[src/rtl/ffo_scan_ctrl.sv]
// Set-bit scheduler: emits the MSB-first position of each set bit of a captured mask; optional FFO_SCAN_ABORT_EN adds an abort input.
// First beat is one cycle after start; holds p/last while out_ready=0; start is ignored unless ready.
module ffo_scan_ctrl #(
   parameter int N = 32,
   parameter int W = $clog2(N)
) (
   input  logic         clock,
   input  logic         reset,
   input  logic         start,
   input  logic [N-1:0] b,
`ifdef FFO_SCAN_ABORT_EN
   input  logic         abort,
`endif
   output logic         ready,
   output logic         out_valid,
   input  logic         out_ready,
   output logic [W-1:0] p,
   output logic         last,
   output logic         done,
   output logic [W:0]   count
);

   typedef enum logic [1:0] {IDLE, EMIT, DONE} state_t;

   state_t       state, state_nx;
   logic [N-1:0] m;
   logic [N-1:0] top;
   logic [N-1:0] m_clr;
   logic [W-1:0] lz;
   logic         abort_req;

`ifdef FFO_SCAN_ABORT_EN
   assign abort_req = abort;
`else
   assign abort_req = 1'b0;
`endif

   // Highest set bit wins: later (higher) iterations overwrite lower ones.
   always_comb begin
      lz  = '0;
      top = '0;
      for (int i = 0; i < N; i++) begin
         if (m[i]) begin
            lz     = W'(N - 1 - i);
            top    = '0;
            top[i] = 1'b1;
         end
      end
   end

   assign m_clr = m & ~top;

   always_ff @(posedge clock or posedge reset) begin
      if (reset) begin
         state <= IDLE;
         m     <= '0;
         count <= '0;
      end else begin
         state <= state_nx;
         if (state == IDLE && start) begin
            m     <= b;
            count <= '0;
         end else if (state == EMIT && out_ready) begin
            m     <= m_clr;
            count <= count + (W+1)'(1);
         end
      end
   end

   always_comb begin
      state_nx  = state;
      ready     = 1'b0;
      out_valid = 1'b0;
      done      = 1'b0;
      p         = lz;
      last      = (m != '0) && ((m & (m - N'(1))) == '0);
      case (state)
         IDLE: begin
            ready = 1'b1;
            if (start) state_nx = (b == '0) ? DONE : EMIT;
         end
         EMIT: begin
            out_valid = 1'b1;
            if ((out_ready && last) || abort_req) state_nx = DONE;
         end
         DONE: begin
            done     = 1'b1;
            state_nx = IDLE;
         end
         default: state_nx = IDLE;
      endcase
   end

endmodule
[config.mk]
export PLATFORM = asap7
export DESIGN_NAME = ffo_scan_ctrl
export DESIGN_NICKNAME = d
export VERILOG_FILES = /design/src/rtl/ffo_scan_ctrl.sv
export SDC_FILE = /design/constraint.sdc
export NUM_CORES = 1
export LEC_CHECK = 0
export CAP_MARGIN = 20
export CORE_MARGIN = 1
export CORE_UTILIZATION = 45
export CORNER = WC
export DETAILED_ROUTE_END_ITERATION = 12
export DONT_BUFFER_PORTS = 1
export PLACE_DENSITY = 0.59
export REMOVE_ABC_BUFFERS = 1
export SLEW_MARGIN = 20
export SYNTH_ARGS = -nofsm -noshare
export SYNTH_HDL_FRONTEND = slang
export SYNTH_SLANG_ARGS = --single-unit
[constraint.sdc]
# times in ps, capacitances in fF
create_clock -name clock -period 760 [get_ports clock]
set_input_delay 190 -clock clock [delete_from_list [all_inputs] [get_ports clock]]
set_output_delay 190 -clock clock [all_outputs]
set_load 10 [all_outputs]
==> flow_summary.ini, run 1 <==
[layout]
final_nets = 437
design_area_sq_um = 49.9
drive_above_1_share = 0.333
antennaDiodeCount = 0
layout.cells.non_filler = 474
synthToLayoutAreaGrowth_pct = 13.8

[setup_path]
path_delay_family = compound AO/OA/AOI/OAI gates
cpMaxStageDelayCell = DFFASRHQNx1
number_of_gates_on_the_worst_path_with_buffers_counted = 9
reg2reg_slack_ps = 177
timing.critical_path.cells = BUFx3, OA211x2, OA21x2, OA211x2, OA211x2, OA211x2, OAI21x1, AND4x1, BUFx6f
critical-path-top-cell-by-count = OA211x2
worstPathArrival_ps = 585
worstRegToRegCells = 9
timing.setup.critical_path_class = register to output pin
critical-path-max-stage-delay_ps = 106
cp.required_ps = 570
critPathCaptureType = output pin
critPathBufInv = 2
critical_path.reg2reg.endpoint = state[1]$_DFFE_PP0P_
worstReg2RegStart = m[16]$_DFFE_PP0P_
worstSetupStartpointType = register
timing.critical_path.fanout_max = 4

[clocking]
worst_setup_hold_path_clk_slew_ps = 60
cts_buffer_count = 5
numClockSinks = 40
insertion_delay_of_the_later_clocked_pin_in_the_worst_skew_pair_ps = 84
tritoncts = built
postCtsHoldBufs = 0
cts_max_path_buffers = 2
ctsHtreeMaxLevel = 2
clock_tree.root_cell = BUFx2

[run_status]
violations = negative setup slack
run_status = complete, but fails checks

[detailed_routing]
route.final.wire_length_mm = 1.07
route.detailed.wl_per_inst_microns = 2.27
detail_route.drc_violations = 0
routed_via_density = 7.54
drt_iter0_drc = 74
route.m4.wl_microns = 126
drt_first_pass_iters = 4
m3WireLength_microns = 509
route.layer.m2.wl_microns = 394
vias_after_detailed_routing = 3574
route.antenna.remaining_nets = 0

[logic_synthesis]
synthesis.area_sq_um = 43.8
synth_cell_type_count = 34
synthArstFlopShare = 1.00
dominantRegCellSynth = DFFASRHQNx1
cells_after_synthesis = 335
syn_avg_cell_area_sq_um = 0.131
postSynthRegisterBits = 40
sequential_element_share_of_the_synthesized_area = 0.346
yosys_warnings = 1

[sta]
setup_viol = 2
measured_slew_at_the_worst_slew_check_pin_ps = 206
final.min_clock_period_ps = 775
skew_ps = 9.51
max_freq_mhz = 1290
period_share = 1.02
timing.slew.headroom = 0.355
layout_setup_ws_ps = -15.1
hold_viol_final = 0
timing.hold.ws_ps = 93.4
slew_violations = 0
tns_ps = -27.4
rsz0062_at_grt = yes

[place]
dpl-instance-area_sq_um = 47.5
gp_routability_congestion = 0.590
dpl_cells = 449
post-dp-hpwl_microns = 823
place.port_buffers = 0

[global_route]
first_global_vias = 3268
gr-usage-all-layers = 0.0958
overflow = 0
maximum_number_of_pins_on_one_net_before_global_route_repair = 24
first_pass_grt_wire_length_mm = 1.69

[floorplanning]
die-area_sq_um = 141
rows = 36
ios = 51
fp.coreArea_sq_um = 95.5
die-height_microns = 11.9
dieWidth_microns = 11.9
starting_density = 0.458

[power]
pwr_total_mw = 0.145
leakage_nw = 676
power_density_nw_per_um2 = 2910
worst_ir_drop_vdd_mv = 0.998

[hold_path]
hp-class = input pin to async pin

[flow_run]
drv.max_cap_violation_count = 0
## layout by cell type (no fill, tap or decap), types with 2 or more instances in the layout
cell type	count
AND2x2	19
AND3x1	28
AND3x2	2
AND4x1	22
AND4x2	4
AND5x1	8
AO21x1	32
AO32x1	2
AOI211x1	11
BUFx2	48
BUFx3	7
DFFASRHQNx1	40
INVx1	26
MAJx2	3
NAND2x1	15
OA211x2	8
OA21x2	26
OAI21x1	26
OR2x2	3
OR3x1	4
OR4x1	5
OR5x1	4
TIEHIx1	40
XNOR2x2	3
## worst reg2reg max path: stages (launching register included)
cell and delay (ps):
DFFASRHQNx1 111, AND4x2 70, AND4x2 66, AO21x1 33, AND5x1 61, AND5x1 62, OA211x2 45, BUFx2 29
AND3x2 46, AO21x2 35
## area by class of cell
cell class,instances,area [sq um]
well taps,72,2.10
fillers,551,45.7
clock buffers,6,0.569
tie cells,40,1.75
repair buffers,51,3.89
clock inverters,2,0.160
multi-input cells,236,25.0
inverters,27,1.20
flip-flops and latches,40,15.2
## metal layers
metal / part of all wire / GRT usage / vias up
M2: 0.37 / 0.225 / 1972
M5: 0.041 / 0.0268 / 0
M6: 0 / 0 / 0
M3: 0.47 / 0.187 / 252
M1: - / - / 1315
M7: 0 / 0 / -
M4: 0.12 / 0.0302 / 35
## Yosys cell counts (3+ instances only)
cell type    count  area (sq um)
BUFx3            4         0.350
AND2x2          20          1.75
BUFx2           22          1.60
DFFASRHQNx1     40          15.2
OR5x1            4         0.467
NAND2x1         16          1.40
OR3x1            4         0.350
AND4x1          25          2.55
INVx1           27          1.18
OAI21x1         26          3.03
OR2x2            3         0.262
OA21x2          26          2.65
BUFx6f           4         0.583
MAJx2            3         0.394
XNOR2x2          3         0.481
AOI211x1        11          1.92
OA211x2          8         0.933
OR4x1            5         0.510
AND3x1          29          2.54
AND5x1           8         0.933
AO21x1          32          2.80
## worst max path at each step
stage / endpoint / slack [ps] / from
final: p[1] / -15 / m[5]$_DFFE_PP0P_
after global routing: p[1] / -29 / m[2]$_DFFE_PP0P_
after global placement: last / 58 / m[5]$_DFFE_PP0P_
after floorplan: last / 36 / m[3]$_DFFE_PP0P_
after detailed placement: last / 47 / m[5]$_DFFE_PP0P_
after CTS: p[1] / -20 / m[1]$_DFFE_PP0P_
## power breakdown
part	leakage, nW	total, mW	internal, mW	switching, mW
clock	11.4	0.0280	0.0107	0.0173
sequential	84.8	0.0451	0.0411	0.00385
combinational	580	0.0723	0.0285	0.0431
total	676	0.145	0.0803	0.0643
## cells by family after synthesis
logic type | Yosys count | share of synthesized area
compound gates | 110 | 0.280
xor+xnor | 3 | 0.0110
fa+ha+maj | 3 | 0.00899
buf+inv | 58 | 0.0875
flops | 40 | 0.346
other cells | 1 | 0.000999
simple gates | 120 | 0.265
## through the flow
step,setup slack (ps),utilization
2_1_floorplan,35.6,-
3_3_place_gp,57.7,0.497
3_5_place_dp,47.0,0.497
4_1_cts,-20.0,0.518
5_1_grt,-29.0,0.522
6_report,-15.1,0.522
## flip-flops by register name, summed over array words and instances (netlist names)
name / cells
count: 6
m: 32
state: 2
## repair_timing
item	4_1_cts	5_1_grt
pin swaps	9	5
gates cloned	0	0
setup buffers	13	4
resized for setup	9	3
endpoints found under the setup margin	2	2
No activity file was read; power rests on OpenSTA's default activity.
==> run 2, diff against run 1 <==
--- a/config.mk
+++ b/config.mk
@@ -6,12 +6,14 @@
 export NUM_CORES = 1
 export LEC_CHECK = 0
 export CAP_MARGIN = 20
+export CORE_ASPECT_RATIO = 1.4
 export CORE_MARGIN = 1
 export CORE_UTILIZATION = 45
 export CORNER = WC
 export DETAILED_ROUTE_END_ITERATION = 12
 export DONT_BUFFER_PORTS = 1
 export PLACE_DENSITY = 0.59
+export RECOVER_POWER = 25
 export REMOVE_ABC_BUFFERS = 1
 export SLEW_MARGIN = 20
 export SYNTH_ARGS = -nofsm -noshare
==> run 2 against run 1 <==
The flow still finishes with violations (negative setup slack). Sequential cell count is the same. Setup slack got worse by 4.1 ps. Cell count is 3.0% higher. Register-to-register slack better by 12 ps. Critical path depth did not move. Largest cell class unchanged.
==> flow_summary.ini, run 2 (synthesis gave the netlist of run 1 again) <==
[power]
leakage_nw = 675
worst_ir_drop_vdd_mv = 0.976
power_density_nw_per_um2 = 2950

[place]
dpl_cells = 463
place.port_buffers = 0
dpl-instance-area_sq_um = 48.0
post-dp-hpwl_microns = 863
gp_routability_congestion = 0.582

[setup_path]
timing.critical_path.cells = AND2x2, OA211x2, OA21x2, OA211x2, OA211x2, OA211x2, OAI21x1, AND4x1, BUFx6f
path_delay_family = compound AO/OA/AOI/OAI gates
critPathBufInv = 1
cp.required_ps = 570
critical-path-top-cell-by-count = OA211x2
cpMaxStageDelayCell = DFFASRHQNx1
timing.critical_path.fanout_max = 3
worstPathArrival_ps = 589
worstSetupStartpointType = register
timing.setup.critical_path_class = register to output pin
critical-path-max-stage-delay_ps = 110
critPathCaptureType = output pin

[sta]
timing.slew.headroom = 0.264
rsz0062_at_grt = yes
hold_viol_final = 0
setup_viol = 1
skew_ps = 4.77
layout_setup_ws_ps = -19.3
period_share = 1.03
tns_ps = -19.3
final.min_clock_period_ps = 779
max_freq_mhz = 1280
slew_violations = 0
measured_slew_at_the_worst_slew_check_pin_ps = 235

[layout]
layout.cells.non_filler = 488
layout.cells.most_common = BUFx2
antennaDiodeCount = 0
design_area_sq_um = 50.5
largest_register = m
mostFrequentLayoutCells = 51 x BUFx2, 40 x DFFASRHQNx1, 40 x TIEHIx1, 32 x AO21x1, 28 x AND3x1
finalCoreUtilization = 0.539
drive_above_1_share = 0.334
final_nets = 439
synthToLayoutAreaGrowth_pct = 15.4
reg_top3 = m x32, count x6, state x2
largest_register_ff_count = 32
fill_cells = 539

[flow_run]
drv.max_cap_violation_count = 0

[clocking]
cts_max_path_buffers = 2
tritoncts = built
clock_tree.root_cell = BUFx4
worst_setup_hold_path_clk_slew_ps = 35
ctsHtreeMaxLevel = 2
numClockSinks = 40
cts_buffer_count = 5
insertion_delay_of_the_later_clocked_pin_in_the_worst_skew_pair_ps = 81

[run_status]
run_status = complete, but fails checks
violations = negative setup slack

[global_route]
overflow = 0
first_pass_grt_wire_length_mm = 1.68
first_global_vias = 3286
maximum_number_of_pins_on_one_net_before_global_route_repair = 32
gr-usage-all-layers = 0.0942

[floorplanning]
rows = 42
starting_density = 0.467
die-height_microns = 13.7
fp.coreArea_sq_um = 93.7
die-area_sq_um = 141
dieWidth_microns = 10.3
ios = 51

[detailed_routing]
route.detailed.wl_per_inst_microns = 2.25
drt_iter0_drc = 106
route.antenna.remaining_nets = 0
routed_via_density = 7.21
vias_after_detailed_routing = 3519
detail_route.drc_violations = 0
route.final.wire_length_mm = 1.10
drt_first_pass_iters = 4

[hold_path]
hp-class = input pin to register
[run 2: final timing paths]
path	from	endpoint	slack, ps	cells past startpoint
worst max-delay path	m[1]$_DFFE_PP0P_	p[1]	-19	9
worst min-delay path	b[7]	m[7]$_DFFE_PP0P_	109	1
worst max register to register	m[28]$_DFFE_PP0P_	m[1]$_DFFE_PP0P_	189	8
worst min register to register	count[4]$_DFFE_PP0P_	count[4]$_DFFE_PP0P_	111	2
max in group asynchronous	reset	m[23]$_DFFE_PP0P_	439	2
min in group asynchronous	reset	m[14]$_DFFE_PP0P_	136	1
[run 2: final cells by class]
| type | count | area [sq um] | area share |
|---|---|---|---|
| flip-flops and latches | 40 | 15.2 | 0.300 |
| multi-input cells | 236 | 25.2 | 0.498 |
| inverters | 27 | 1.18 | 0.0234 |
| clock buffers | 8 | 0.831 | 0.0164 |
| tie cells | 40 | 1.75 | 0.0346 |
| well taps | 84 | 2.45 | 0.0485 |
| repair buffers | 53 | 4.01 | 0.0793 |
[run 2: report_power, final]
part / internal (mW) / total, mW / switching [mW] / leakage (nW)
Sequential: 0.0413 / 0.0460 / 0.00460 / 84.8
Combinational: 0.0287 / 0.0727 / 0.0434 / 577
Clock: 0.0147 / 0.0303 / 0.0155 / 13.4
[run 2: stage by stage]
stage               total power [mW]  hold slack, ps  worst slack, ps
floorplan                      0.107             105             35.6
global placement               0.115             109             63.4
detailed placement             0.116             111             56.6
CTS                            0.147             102            -18.8
global route                   0.153             105            -28.8
finish                         0.149             109            -19.3
[run 2: repair_timing]
action / in CTS / in global routing
setup buffers: 2 / 15
resized for setup: 6 / 4
pin swaps: 3 / 7
hold buffers: 0 / 0
hold endpoints to repair: 0 / 0
setup endpoints to repair: 2 / 2
[run 2: routing by layer]
metal  GRT usage  routed length [microns]  vias to the layer above
M7             0                        0                        -
M6             0                        0                        0
M5        0.0320                       54                        4
M4        0.0248                       86                       47
M3         0.217                      595                      208
M2         0.182                      359                     1941
M1             -                        -                     1319
==> run 3, diff against run 2 <==
--- a/config.mk
+++ b/config.mk
@@ -5,6 +5,7 @@
 export SDC_FILE = /design/constraint.sdc
 export NUM_CORES = 1
 export LEC_CHECK = 0
+export ABC_AREA = 1
 export CAP_MARGIN = 20
 export CORE_ASPECT_RATIO = 1.4
 export CORE_MARGIN = 1
@@ -15,7 +16,7 @@
 export PLACE_DENSITY = 0.59
 export RECOVER_POWER = 25
 export REMOVE_ABC_BUFFERS = 1
-export SLEW_MARGIN = 20
+export SLEW_MARGIN = 40
 export SYNTH_ARGS = -nofsm -noshare
 export SYNTH_HDL_FRONTEND = slang
 export SYNTH_SLANG_ARGS = --single-unit
==> constraint.sdc (replaced) <==
# times in ps, capacitances in fF
create_clock -name clock -period 730 [get_ports clock]
set_input_delay 182.5 -clock clock [delete_from_list [all_inputs] [get_ports clock]]
set_output_delay 182.5 -clock clock [all_outputs]
set_load 10 [all_outputs]
==> run 3 against run 2 <==
The run still ends with negative setup slack unresolved. Sequential share of layout area decreased by 0.84 points. Global-route usage increased by 0.26 points. Synthesized cell count increased by 15%.
==> flow_summary.ini, run 3 <==
[run_status]
run_status = complete, but fails checks
violations = negative setup slack

[detailed_routing]
route.final.wire_length_mm = 1.14
route.detailed.wl_per_inst_microns = 2.11
detail_route.drc_violations = 0
route.antenna.remaining_nets = 0
drt_iter0_drc = 75
route.m4.wl_microns = 97
vias_after_detailed_routing = 3747
route.layer.m2.wl_microns = 374
drt_first_pass_iters = 3
routed_via_density = 6.91
m3WireLength_microns = 618

[power]
fraction_of_power_consumed_by_sequential_logic = 0.245
power_density_nw_per_um2 = 7590
leakage_nw = 473
p_comb_frac = 0.675
worst_ir_drop_vdd_mv = 2.89
p_int_mw = 0.206
sw_frac_of_total = 0.478
clock_power_frac = 0.080
power.net_switching_mw = 0.189

[floorplanning]
fp.coreArea_sq_um = 97.8
rows = 43
dieWidth_microns = 10.5
die-area_sq_um = 145
starting_density = 0.461
ios = 51
die-height_microns = 13.8

[global_route]
gr-usage-all-layers = 0.0968
maximum_number_of_pins_on_one_net_before_global_route_repair = 34
first_pass_grt_wire_length_mm = 1.76
overflow = 0
first_global_vias = 3579

[hold_path]
hp-class = input pin to register

[clocking]
insertion_delay_of_the_later_clocked_pin_in_the_worst_skew_pair_ps = 82
cts_max_path_buffers = 2
tritoncts = built
postCtsHoldBufs = 0
numClockSinks = 40
ctsHtreeMaxLevel = 2
clock_tree.root_cell = BUFx4
cts_buffer_count = 5
worst_setup_hold_path_clk_slew_ps = 36

[sta]
layout_setup_ws_ps = -93.5
max_freq_mhz = 1210
period_share = 1.13
tns_ps = -189
timing.slew.headroom = 0.302
hold_viol_final = 0
final.min_clock_period_ps = 823
setup_viol = 3
timing.hold.ws_ps = 100
slew_violations = 0
rsz0062_at_grt = yes
skew_ps = 5.68
measured_slew_at_the_worst_slew_check_pin_ps = 223

[setup_path]
worstSetupStartpointType = register
timing.critical_path.fanout_max = 4
timing.setup.critical_path_class = register to output pin
critPathCaptureType = output pin
worstPathArrival_ps = 641
cp.required_ps = 548

[place]
gp_routability_congestion = 0.608
dpl_cells = 530
place.port_buffers = 0
dpl-instance-area_sq_um = 50.8
post-dp-hpwl_microns = 936

[logic_synthesis]
synth_cell_type_count = 29
syn_avg_cell_area_sq_um = 0.117
synthMostInstantiatedCell = INVx1
cell_type_contributing_the_most_total_cell_area_after_synthesis = DFFASRHQNx1
post_synth_fa_ha_maj_area_fraction = 0.00291
main_combinational_cell_family_by_area_after_synthesis = simple AND/OR/NAND/NOR gates
synthArstFlopShare = 1.00
synthesis.area_sq_um = 45.1
synth_simple_gate_area_share = 0.305
synth_compound_gate_area_share = 0.249
synth_area_leaders = DFFASRHQNx1 34%, AO21x1 8.1%, AND3x1 7.2%
sequential_element_share_of_the_synthesized_area = 0.336
fraction_of_synthesized_cell_area_taken_by_the_top_area_cell_type = 0.336
postSynthRegisterBits = 40
dominantRegCellSynth = DFFASRHQNx1
synth.cells.most_frequent = 67 x INVx1, 42 x AO21x1, 40 x DFFASRHQNx1
synth_xor_area_frac = 0
yosys_warnings = 1
cells_after_synthesis = 386

[layout]
largest_register = m
design_area_sq_um = 52.0
antennaDiodeCount = 0
reg_top3 = m x32, count x6, state x2
fill_cells = 584
layout.cells.most_common = INVx1
largest_register_ff_count = 32
drive_above_1_share = 0.241
final_nets = 491
synthToLayoutAreaGrowth_pct = 15.3
layout.cells.non_filler = 542
mostFrequentLayoutCells = 67 x INVx1, 45 x BUFx2, 42 x AO21x1, 40 x DFFASRHQNx1, 40 x TIEHIx1

[flow_run]
drv.max_cap_violation_count = 0
run 3: cell count changes in the layout (fill, tap and decap cells not counted), sizes merged, moves of 6 or more:
cell,change
OA21,-16
AND2,+8
INV,+40
AOI211,-10
AO32,+11
OR3,+10
BUF,-6
AOI21,+13
AND3,+6
OAI21,-12
AND4,-21
AO21,+9
NOR2,+20
run 3: repair_timing:
item / CTS / global route
setup endpoints to repair: 3 / 4
gates resized for setup: 2 / 2
pin swaps: 3 / 6
setup buffers: 4 / 1
run 3: power groups by stage:
stage | Sequential, mW | Clock, mW | Combinational, mW
after global routing | 0.0981 | 0.0334 | 0.278
after floorplan | 0.110 | 0 | 0.196
after detailed placement | 0.0980 | 0 | 0.262
after global placement | 0.0976 | 0 | 0.262
after CTS | 0.0965 | 0.0323 | 0.265
final | 0.0965 | 0.0318 | 0.266
run 3: layout make-up:
class	instances	area, sq um	area share
clock buffer	8	0.831	0.0160
inverter	67	2.93	0.0564
multi-input combinational	254	25.2	0.485
sequential	40	15.2	0.292
tap	86	2.51	0.0482
tie	40	1.75	0.0337
timing repair buffer	47	3.60	0.0693
run 3: cell families (layout without fill, tap and decap cells):
group	after synthesis	after routing
adder cells (fa/ha/maj)	1	1
buffers and inverters	91	122
AO/OA/AOI/OAI	107	107
other	1	40
flip-flops	40	40
AND/OR/NAND/NOR	146	146
run 3: metal layers:
metal	vias up	GRT usage	part of all wire
M2	2061	0.190	0.33
M3	219	0.220	0.54
M1	1422	-	-
M7	-	0	0
M5	0	0.0314	0.045
M4	45	0.0251	0.085
M6	0	0	0
run 3: path summary, 6_finish.rpt:
| path | start | cells after the start | slack [ps] | to |
|---|---|---|---|---|
| max in group asynchronous | reset | 2 | 421 | m[16]$_DFFE_PP0P_ |
| worst max register to register | m[3]$_DFFE_PP0P_ | 13 | 144 | state[1]$_DFFE_PP0P_ |
| worst min register to register | count[2]$_DFFE_PP0P_ | 2 | 104 | count[2]$_DFFE_PP0P_ |
| min in group asynchronous | reset | 1 | 124 | m[1]$_DFFE_PP0P_ |
| worst min-delay path | b[29] | 1 | 100 | m[29]$_DFFE_PP0P_ |
| worst max-delay path | m[3]$_DFFE_PP0P_ | 13 | -93 | last |
run 3: stage by stage:
stage               setup slack, ps  power (mW)   util
floorplan                     -51.8       0.306      -
global placement               5.38       0.359  0.519
detailed placement            -1.51       0.360  0.519
CTS                           -92.5       0.394  0.531
global route                   -111       0.410  0.532
finish                        -93.5       0.395  0.532
run 3: worst max-delay path: stages, from the launching register on:
cell	delay, ps
DFFASRHQNx1	105
NAND2x2	20
OR3x1	61
BUFx2	42
NOR2x1	31
INVx1	23
OR3x1	48
AO22x1	42
OR3x1	48
NOR2x1	17
AND3x2	46
NAND2x1	18
INVx1	19
BUFx6f	36
